--- config.mk ---
export PLATFORM = asap7
export DESIGN_NAME = sib_key_comparator
export DESIGN_NICKNAME = d
export VERILOG_FILES = /design/src/rtl/sib_key_comparator.sv
export SDC_FILE = /design/constraint.sdc
export NUM_CORES = 1
export LEC_CHECK = 0
export BUFFER_PORTS_ARGS = -buffer_cell BUFx2_ASAP7_75t_R
export CAP_MARGIN = 0
export CORE_ASPECT_RATIO = 0.75
export CORE_MARGIN = 1.2
export CORE_UTILIZATION = 40
export CORNER = BC
export CTS_CLUSTER_DIAMETER = 15
export CTS_CLUSTER_SIZE = 14
export DETAILED_ROUTE_END_ITERATION = 12
export GPL_ROUTABILITY_DRIVEN = 0
export HOLD_SLACK_MARGIN = 10.0
export PLACE_DENSITY = 0.73
export SLEW_MARGIN = 10
export SYNTH_ARGS = -nofsm -noshare
export SYNTH_HDL_FRONTEND = slang
export SYNTH_SLANG_ARGS = --single-unit
--- constraint.sdc ---
# times in ps, capacitances in fF
create_clock -name i_clk -period 320 [get_ports i_clk]
set_input_delay 64 -clock i_clk [delete_from_list [all_inputs] [get_ports i_clk]]
set_output_delay 64 -clock i_clk [all_outputs]
set_load 0.5 [all_outputs]
--- src/rtl/sib_key_comparator.sv ---
// -----------------------------------------------------------------------------
// sib_key_comparator
//   Serial key check sitting directly upstream of a secure SIB in the scan path.
//   A tester-supplied key is shifted in LSB-first and compared against a
//   hard-wired key. The registered match, masked by the lockout flag, drives the
//   SIB's CompOut. Failed update attempts are counted, and the comparator locks
//   out permanently (until reset) after MAX_FAIL consecutive failures.
//
//   Optional feature macro: KEYCMP_LOCKOUT_EN
//     defined   : failure counter and sticky lockout are built.
//     undefined : no counter/lock flops; o_fail_count=0, o_locked=0,
//                 o_comp_out follows the registered match (unlimited attempts).
//
// Ports
//   i_clk        scan clock, all state on rising edge
//   i_rst        asynchronous active-high reset
//   i_si         serial scan data in
//   i_select     segment select (shared with the SIB)
//   i_shift_en   shift-DR enable
//   i_capture_en capture-DR enable
//   i_update_en  update-DR enable
//   o_so         serial out, key_sr[0], feeds the SIB's SI
//   o_comp_out   key-match flag to the SIB
//   o_locked     sticky lockout flag
//   o_fail_count consecutive failed update count (saturating)
// -----------------------------------------------------------------------------
module sib_key_comparator #(
   parameter int unsigned          KEY_W     = 16,
   parameter logic [KEY_W-1:0]     KEY_VALUE = 16'hC3A5,
   parameter int unsigned          MAX_FAIL  = 3,
   parameter int unsigned          FAIL_W    = 2
) (
   input  logic              i_clk,
   input  logic              i_rst,
   input  logic              i_si,
   input  logic              i_select,
   input  logic              i_shift_en,
   input  logic              i_capture_en,
   input  logic              i_update_en,
   output logic              o_so,
   output logic              o_comp_out,
   output logic              o_locked,
   output logic [FAIL_W-1:0] o_fail_count
);

   logic             w_sh;
   logic             w_cap;
   logic             w_upd;
   logic             w_comp_out;
   logic [KEY_W-1:0] r_key_sr;
   logic             r_match;

   assign w_sh  = i_select & i_shift_en;
   assign w_cap = i_select & i_capture_en;
   assign w_upd = i_select & i_update_en;

   // Update and capture both clear the key so a previously accepted key cannot
   // be replayed on a later update.
   always_ff @(posedge i_clk or posedge i_rst) begin
      if (i_rst) begin
         r_key_sr <= '0;
         r_match  <= 1'b0;
      end else begin
         if (w_upd || w_cap) begin
            r_key_sr <= '0;
         end else if (w_sh) begin
            r_key_sr <= {i_si, r_key_sr[KEY_W-1:1]};
         end
         // Registered compare: stable through the non-shift cycle before update.
         r_match <= (r_key_sr == KEY_VALUE);
      end
   end

`ifdef KEYCMP_LOCKOUT_EN
   localparam logic [FAIL_W:0] LP_MAX_FAIL = (FAIL_W + 1)'(MAX_FAIL);
   localparam logic [FAIL_W:0] LP_ONE      = (FAIL_W + 1)'(1);

   logic [FAIL_W-1:0] r_fail_count;
   logic              r_locked;
   logic [FAIL_W:0]   w_fail_inc;
   logic              w_fail_hit;

   // One extra bit so the increment can never wrap before saturation.
   assign w_fail_inc = {1'b0, r_fail_count} + LP_ONE;
   assign w_fail_hit = (w_fail_inc >= LP_MAX_FAIL);
   assign w_comp_out = r_match & ~r_locked;

   always_ff @(posedge i_clk or posedge i_rst) begin
      if (i_rst) begin
         r_fail_count <= '0;
         r_locked     <= 1'b0;
      end else if (w_upd) begin
         if (w_comp_out) begin
            r_fail_count <= '0;
         end else if (w_fail_hit) begin
            r_fail_count <= LP_MAX_FAIL[FAIL_W-1:0];
            r_locked     <= 1'b1;
         end else begin
            r_fail_count <= w_fail_inc[FAIL_W-1:0];
         end
      end
   end

   assign o_fail_count = r_fail_count;
   assign o_locked     = r_locked;
`else
   assign w_comp_out   = r_match;
   assign o_fail_count = '0;
   assign o_locked     = 1'b0;
`endif

   assign o_so       = r_key_sr[0];
   assign o_comp_out = w_comp_out;

endmodule
# ---- After elaboration in Yosys (flattened, before gate mapping)
# Cells that the tools add are included.
dict set report word_totals {
  wordCells 10
  ff_bits 17
}
dict set report op_classes {
  n_eq_ne 1
  reduce_logical 2
  mux 2
  bitwise 3
}
# cell count
set op_table {}
lappend op_table {{$mux W16} 2}
lappend op_table {{$eq A16 B16 Y1 const B} 1}
lappend op_table {{$and A1 B1 Y1} 3}
lappend op_table {{$reduce_bool A2 Y1} 1}
lappend op_table {{$logic_or A1 B1 Y1} 1}

# ---- Depth between registers and ports, before layout
# Gate-level depths: netlist of the first run.
dict set report logic_depth {
  ltp_word 3
  depth_mapped 5
  mapped_depth_nobuf 4
}

# ---- Worst setup path before layout of the first run
# Ideal clock, no wire load.
dict set report synth_timing {
  path_type {in2reg}
  startpoint {in i_capture_en}
  endpoint {reg r_key_sr[9]}
  path_stages 5
  t_arrival_ps 142.3
  slack_ps 162.0
  required_time_ps 304.3
  path_buffers 2
  setup_time_ps 15.7
  path_cell_list {OR2x2 > OA21x2 > BUFx4f > BUFx12f > OAI22x1}
}
dict set report synth_between {
  elab_chain_cells 3
  elab_cells_between_ends 4
}
# item line_no
set synth_lines {}
lappend synth_lines {{from (decl)} 38} ;# input logic i_capture_en,
lappend synth_lines {{$and A1 B1 Y1 (*)} 54} ;# assign w_cap = i_select & i_capture_en;
lappend synth_lines {{$logic_or A1 B1 Y1 (*)} 64} ;# if (w_upd || w_cap) begin
lappend synth_lines {{$mux W16 / $reduce_bool A2 Y1 (equally long branches)} -}
lappend synth_lines {{to (signal assigned)} 67} ;# r_key_sr <= {i_si, r_key_sr[KEY_W-1:1]};
lappend synth_lines {{to (decl)} 50} ;# logic [KEY_W-1:0] r_key_sr;
# Every way passes the cells marked *; elsewhere a longest branch is shown, timed or not.
# A chain may end at the register's enable or synchronous reset.

# ---- Final worst setup path of the first run
dict set report layout_timing {
  startpoint {reg r_key_sr[0]}
  endpoint {out o_so}
}
# item line_no
set layout_rtl {}
lappend layout_rtl {{to (decl)} 40} ;# output logic o_so,
# No word-level cell between the ends.

==> metrics.txt, run 1 <==
status=finished, final reports clean; #FFs+latches synth=17; initial core utilization=0.435; post-DP HPWL=121 microns; reg-to-reg startpoint=r_key_sr[5]; Worst Hold Class=primary input to register; PostCTS Resize Cnt=0; first-pass GRT wire length=281 microns; Worst EP required=256 ps; die footprint=60.4 sq um; gr ovfl total=0; synthesis warning total=1; data arrival time of the worst path=109 ps; Pwr Density=7310 mW/mm^2; I/O Buffers=8; CP startpoint=r_key_sr[0]; Slew Limit Fails=0; largest area contributor in the netlist=DFFASRHQNx1; Clock Skews=2.81 ps; P&R area growth vs syn=13.9%; Post-Route Setup TNS=0 ps; CTS tree=done; Cells after Synth=60; # diodes=0; syn_area_per_cell=0.191 sq um; Via Count=636; synth top area cells=DFFASRHQNx1 56%, OAI22x1 20%, BUFx12f 4.6%; synth cell count leaders=17 x DFFASRHQNx1, 16 x OAI22x1, 6 x INVx1; Leakage=3.96 nW; Worst-Skew Late Latency=33 ps; Least-Margin Pin Slew=102 ps; VDD IR-drop max=1550 uV; H-tree depth=1; Synth top area share=0.562; RSZ-0062 raised after global routing=false; chip width=8.58 microns; Netlist cell types=17; CP Class=register to output pin; Post-CTS Hold Fix Bufs=0; Mapped Area=11.5 sq um; most frequent cell after synthesis=DFFASRHQNx1; max-cap violations=0; fin util=0.496; Sequential cell area=6.44 sq um; clk slew on worst S/H paths=22 ps; FILL cells=140; CP Launch Type=register; nets=91; DIE HEIGHT=7.04 microns; # DRC=0; multi-input logic area=3.62 sq um; Hold Startpoint=i_select; remaining antenna violation count after routing=0; post-CTS setup buffer count=0; Num CTS Buffers=3; final setup vio count=0; CTS sink count=17; Initial DRC Count=9; Root Buffer=BUFx2; drt wl/cell=1.37 microns; pin count of the biggest net entering global routing=18; Synth Flop Type=DFFASRHQNx1; DR pass1 iterations=2; Worst slew margin=0.681; Final period util=0.540; Post-synth ARST share=1.00; vias in the first global route=606; Final Hold Violating Endpoints=0; GRT Total Usage=0.0362; final wirelength=158 microns; area of the core=26.4 sq um; Top Ports=12; post-synthesis sequential area ratio=0.562; critical path capture point type=output pin; row cnt=16; clock tree buffer depth=2; crit-path max FO=2; final critical-path required period=173 ps; layout cell share with drive strength beyond 1=0.217; Vias/cell=5.53; fmax=5.79 GHz
## sequential cells by signal (all words and copies together) (netlist names)
signal and cells:
r_key_sr 16, o_comp_out 1
## power by group
part / switching [mW] / internal, mW / leakage [nW] / total, mW
Clock: 0.0244 / 0.0167 / 0.174 / 0.0411
Sequential: 0.000363 / 0.0434 / 1.69 / 0.0437
Combinational: 0.00822 / 0.00244 / 2.10 / 0.0107
Total: 0.0330 / 0.0625 / 3.96 / 0.0955
## final timing paths
check	end	slack, ps	depth (start not counted)
min in group asynchronous	r_key_sr[11]	51	2
max	o_so	147	2
max in group asynchronous	r_key_sr[3]	250	2
min reg2reg	r_key_sr[0]	40	1
min	r_key_sr[7]	37	2
max reg2reg	o_comp_out	170	4
## cell usage in the layout, fill, tap and decap left out, drive strengths merged
cell	count
NAND2	1
OA21	1
NOR2	2
OAI22	16
OR2	2
AND4	3
TIEHI	17
TIELO	3
DFFASRHQN	17
INV	7
OA22	1
AND5	1
BUF	12
## stage by stage
stage          cells  setup slack (ps)  total power [mW]  instance area, sq um  hold slack (ps)
3_3_place_gp     111               149            0.0557                  12.8             39.7
5_1_grt          115               142            0.0992                  13.1             36.0
2_1_floorplan     78               162            0.0572                  12.3             37.4
6_report         115               147            0.0955                  13.1             37.4
4_1_cts          115               147            0.0961                  13.1             36.7
3_5_place_dp     111               148            0.0558                  12.8             39.6
## layer usage
metal | wire length [microns] | vias up | GRT usage
M2 | 69 | 371 | 0.0812
M5 | 7 | 0 | 0.0173
M6 | 0 | 0 | 0
M7 | 0 | - | 0
M4 | 12 | 4 | 0.0197
M3 | 69 | 28 | 0.0610
M1 | - | 233 | -
## worst max-delay path, cell delays in order (launching register included)
cell and delay [ps]:
DFFASRHQNx1 48, INVx1 13, BUFx2 15
## cell families after synthesis
group / count (synthesis) / synth area share
AND/OR/NAND/NOR: 9 / 0.0902
other: 2 / 0.00762
AO/OA/AOI/OAI: 18 / 0.225
buffers and inverters: 14 / 0.116
flip-flops: 17 / 0.562
## cell type report
type	instances	area share
Tap cell	32	0.0714
Multi-Input combinational cell	27	0.277
Clock buffer	4	0.0223
Inverter	7	0.0246
Timing Repair Buffer	8	0.0446
Tie cell	20	0.0670
Sequential cell	17	0.493
(Power assumes the default switching activity.)
==> run 2, diff against run 1 <==
--- a/config.mk
+++ b/config.mk
@@ -16,7 +16,7 @@
 export DETAILED_ROUTE_END_ITERATION = 12
 export GPL_ROUTABILITY_DRIVEN = 0
 export HOLD_SLACK_MARGIN = 10.0
-export PLACE_DENSITY = 0.73
+export PLACE_DENSITY = 0.75
 export SLEW_MARGIN = 10
 export SYNTH_ARGS = -nofsm -noshare
 export SYNTH_HDL_FRONTEND = slang
==> constraint.sdc (replaced) <==
# times in ps, capacitances in fF
create_clock -name i_clk -period 154 [get_ports i_clk]
set_input_delay 30.8 -clock i_clk [delete_from_list [all_inputs] [get_ports i_clk]]
set_output_delay 30.8 -clock i_clk [all_outputs]
set_load 0.5 [all_outputs]
==> metrics.txt, run 2 (same netlist as run 1, synthesis figures left out) <==
final critical-path required period=143 ps; CP Launch Type=register; Gate power share=0.117; # DRC=0; vias in the first global route=636; Pwr Density=14600 mW/mm^2; VDD IR-drop max=2930 uV; # diodes=0; sw frac=0.344; RSZ-0062 raised after global routing=false; Seq pwr share=0.456; placed cell count=116; Clock Skews=2.05 ps; Root Buffer=BUFx2; overall power=0.199 mW; Leakage=4.83 nW; length of routed wiring on M2=66 microns; Clock power frac=0.427; gr ovfl total=0; row cnt=16; WL M3=74 microns; Slew Limit Fails=0; max-cap violations=0; clock tree buffer depth=2; Finished Layout Cells=122; layout cell share with drive strength beyond 1=0.278; PostCTS Resize Cnt=0; Via Count=663; initial core utilization=0.435; routed length on M4=17 microns; H-tree depth=1; Top Ports=12; drt wl/cell=1.35 microns; P_int=0.131 mW; data arrival time of the worst path=163 ps; cell area after layout=13.6 sq um; crit-path max FO=2; die footprint=60.4 sq um; fmax=7.00 GHz; Vias/cell=5.43; chip width=8.58 microns; Num CTS Buffers=3; FILL cells=128; Initial DRC Count=13; Least-Margin Pin Slew=103 ps; P&R area growth vs syn=18.9%; DIE HEIGHT=7.04 microns; post-DP HPWL=124 microns; Largest Register=r_key_sr; DR pass1 iterations=2; final wirelength=165 microns; Worst EP required=174 ps; Hold Startpoint=i_update_en; nets=98; Largest register FFs=16; final setup vio count=0; reg-to-reg startpoint=r_key_sr[5]; CP Class=register to register; Worst-Skew Late Latency=32 ps; most frequent cells in the layout=17 x DFFASRHQNx1, 17 x TIEHIx1, 16 x OAI22x1; Final period util=0.928; first-pass GRT wire length=277 microns; Worst Hold Class=primary input to register; pin count of the biggest net entering global routing=18; area of the core=26.4 sq um; Post-Route Setup TNS=0 ps; P_sw=0.0685 mW; Cell Area, Placed=13.2 sq um; CTS sink count=17; GRT Total Usage=0.0362; Final Hold Violating Endpoints=0; remaining antenna violation count after routing=0; CTS tree=done; CP startpoint=r_key_sr[5]; status=finished, final reports clean; Worst slew margin=0.677; clk slew on worst S/H paths=20 ps; I/O Buffers=8; critical path capture point type=register
## run 2: routing by layer
| metal | global-route usage | share of wire |
|---|---|---|
| M2 | 0.0747 | 0.40 |
| M3 | 0.0631 | 0.45 |
| M4 | 0.0224 | 0.10 |
| M5 | 0.0194 | 0.042 |
| M6 | 0 | 0 |
| M7 | 0 | 0 |
## run 2: per-stage QoR
stage,hold slack (ps),utilization,setup slack [ps]
after floorplan,25.2,-,10.3
after global placement,39.7,0.501,15.5
after global routing,13.7,0.518,9.51
after detailed placement,40.5,0.501,14.4
after CTS,14.8,0.518,11.4
final,15.2,0.518,11.1
## run 2: timing repair
action | in CTS | in global routing
hold buffers | 2 | 0
endpoints found under the hold margin | 2 | 0
setup buffers | 0 | 0
## run 2: path summary, 6_finish.rpt
| kind | to | slack [ps] | cells after the start |
|---|---|---|---|
| setup reg to reg | o_comp_out | 11 | 4 |
| max in group asynchronous | r_key_sr[0] | 117 | 2 |
| hold / removal | r_key_sr[7] | 15 | 3 |
| hold reg to reg | r_key_sr[0] | 41 | 1 |
| setup / recovery | o_comp_out | 11 | 4 |
| min in group asynchronous | r_key_sr[14] | 19 | 2 |
## run 2: power groups by stage
stage               Clock, mW  Sequential (mW)  Combinational, mW
floorplan                   0           0.0938             0.0250
global placement            0           0.0939             0.0218
detailed placement          0           0.0939             0.0220
CTS                    0.0859           0.0909             0.0231
global route           0.0914           0.0908             0.0248
finish                 0.0851           0.0909             0.0232
## run 2: layout make-up
type | count | area, sq um | area share
Timing Repair Buffer | 15 | 1.17 | 0.0855
Multi-Input combinational cell | 27 | 3.62 | 0.265
Tap cell | 32 | 0.933 | 0.0684
Clock buffer | 4 | 0.292 | 0.0214
Inverter | 7 | 0.321 | 0.0235
Tie cell | 20 | 0.875 | 0.0641
Sequential cell | 17 | 6.44 | 0.472
## run 2: critical path, cell delays in order (launching register included)
cell,delay [ps]
DFFASRHQNx1,48
INVx2,7
AND4x1,22
AND4x1,25
AND5x2,28
==> run 3, diff against run 2 <==
--- a/config.mk
+++ b/config.mk
@@ -7,6 +7,8 @@
 export LEC_CHECK = 0
 export BUFFER_PORTS_ARGS = -buffer_cell BUFx2_ASAP7_75t_R
 export CAP_MARGIN = 0
+export CELL_PAD_IN_SITES_DETAIL_PLACEMENT = 2
+export CELL_PAD_IN_SITES_GLOBAL_PLACEMENT = 2
 export CORE_ASPECT_RATIO = 0.75
 export CORE_MARGIN = 1.2
 export CORE_UTILIZATION = 40
@@ -16,7 +18,7 @@
 export DETAILED_ROUTE_END_ITERATION = 12
 export GPL_ROUTABILITY_DRIVEN = 0
 export HOLD_SLACK_MARGIN = 10.0
-export PLACE_DENSITY = 0.75
+export PLACE_DENSITY = 0.9
 export SLEW_MARGIN = 10
 export SYNTH_ARGS = -nofsm -noshare
 export SYNTH_HDL_FRONTEND = slang
==> constraint.sdc (replaced) <==
# times in ps, capacitances in fF
create_clock -name i_clk -period 170 [get_ports i_clk]
set_input_delay 34 -clock i_clk [delete_from_list [all_inputs] [get_ports i_clk]]
set_output_delay 34 -clock i_clk [all_outputs]
set_load 0.5 [all_outputs]
==> metrics.txt, run 3 (same netlist as run 1, synthesis figures left out) <==
Leakage=4.05 nW; Hold Startpoint=i_select; initial core utilization=0.435; final critical-path required period=148 ps; final setup vio count=0; status=finished, final reports clean; Initial DRC Count=42; CTS tree=done; Top Ports=12; data arrival time of the worst path=170 ps; VDD IR-drop max=2420 uV; nets=93; Worst EP required=192 ps; Vias/cell=5.44; vias in the first global route=662; Hold Worst Slack=19.5 ps; Critical Path Max Stage Delay=55 ps; reg-to-reg startpoint=r_key_sr[5]; RSZ-0062 raised after global routing=false; # DRC=0; placed cell count=111; Via Count=636; area of the core=26.4 sq um; cell area after layout=13.2 sq um; Num CTS Buffers=3; gr ovfl total=0; CP startpoint=r_key_sr[5]; Worst-Skew Late Latency=33 ps; routed length on M4=12 microns; Slew Limit Fails=0; first-pass GRT wire length=332 microns; Cell Area, Placed=12.8 sq um; Least-Margin Pin Slew=103 ps; row cnt=16; P&R area growth vs syn=15.1%; CP max-delay cell=DFFASRHQNx1; crit path cell chain=INVx2, AND4x1, AND4x1, AND5x2; critical path capture point type=register; clk slew on worst S/H paths=21 ps; Finished Layout Cells=117; die footprint=60.4 sq um; Clock Skews=2.23 ps; CP Launch Type=register; Final period util=0.874; DIE HEIGHT=7.04 microns; Worst slew margin=0.679; PostCTS Resize Cnt=0; remaining antenna violation count after routing=0; WL M3=91 microns; Largest Register=r_key_sr; DR pass1 iterations=2; Setup WS pre-CTS=23.6 ps; pin count of the biggest net entering global routing=18; clock tree buffer depth=2; final wirelength=198 microns; max-cap violations=0; I/O Buffers=8; crit-path max FO=3; # diodes=0; most frequent cells in the layout=17 x DFFASRHQNx1, 17 x TIEHIx1, 16 x OAI22x1; crit-path most repeated cell=AND4x1; length of routed wiring on M2=85 microns; Post-Route Setup TNS=0 ps; Final WS setup=21.5 ps; Pwr Density=13700 mW/mm^2; CTS sink count=17; Largest register FFs=16; layout cell share with drive strength beyond 1=0.235; H-tree depth=1; FILL cells=170; GRT Total Usage=0.0446; Worst Hold Class=primary input to register; Root Buffer=BUFx2; chip width=8.58 microns; post-DP HPWL=145 microns; CP Class=register to register; fmax=6.73 GHz; Final Hold Violating Endpoints=0; drt wl/cell=1.69 microns
[run 3: cell type report]
| type | instances | area, sq um | area share |
|---|---|---|---|
| Tap cell | 32 | 0.933 | 0.0706 |
| Tie cell | 20 | 0.875 | 0.0662 |
| Multi-Input combinational cell | 27 | 3.62 | 0.274 |
| Clock buffer | 4 | 0.292 | 0.0221 |
| Timing Repair Buffer | 10 | 0.729 | 0.0552 |
| Sequential cell | 17 | 6.44 | 0.488 |
| Inverter | 7 | 0.321 | 0.0243 |
[run 3: per-layer routing]
metal	vias to the layer above	part of all wire	GRT usage
M1	237	-	-
M2	375	0.43	0.0938
M3	19	0.46	0.0822
M4	5	0.061	0.0171
M5	0	0.045	0.0273
M6	0	0	0
M7	-	0	0
[run 3: critical path, delay by kind of cell (launching register included)]
kind / cells / cell delay [ps]
flip-flops: 1 / 55
buffers and inverters: 1 / 8
AND/OR/NAND/NOR: 3 / 74
[run 3: what timing repair did]
item                                   in CTS  in global routing
hold buffers                                2                  0
endpoints found under the hold margin       2                  0
setup buffers                               0                  0
[run 3: through the flow]
stage | util | total power [mW]
5_1_grt | 0.501 | 0.190
2_1_floorplan | - | 0.108
3_5_place_dp | 0.485 | 0.105
3_3_place_gp | 0.485 | 0.105
4_1_cts | 0.501 | 0.182
6_report | 0.501 | 0.181
[run 3: worst paths after layout]
kind / slack [ps] / to / cells after the start
max: 22 / o_comp_out / 4
min: 19 / r_key_sr[7] / 3
max reg2reg: 22 / o_comp_out / 4
min reg2reg: 39 / r_key_sr[0] / 1
max in group asynchronous: 130 / r_key_sr[9] / 2
min in group asynchronous: 23 / r_key_sr[2] / 2
[run 3: report_power, final]
part / internal (mW) / switching, mW
Sequential: 0.0816 / 0.000684
Clock: 0.0314 / 0.0453
Combinational: 0.00536 / 0.0162
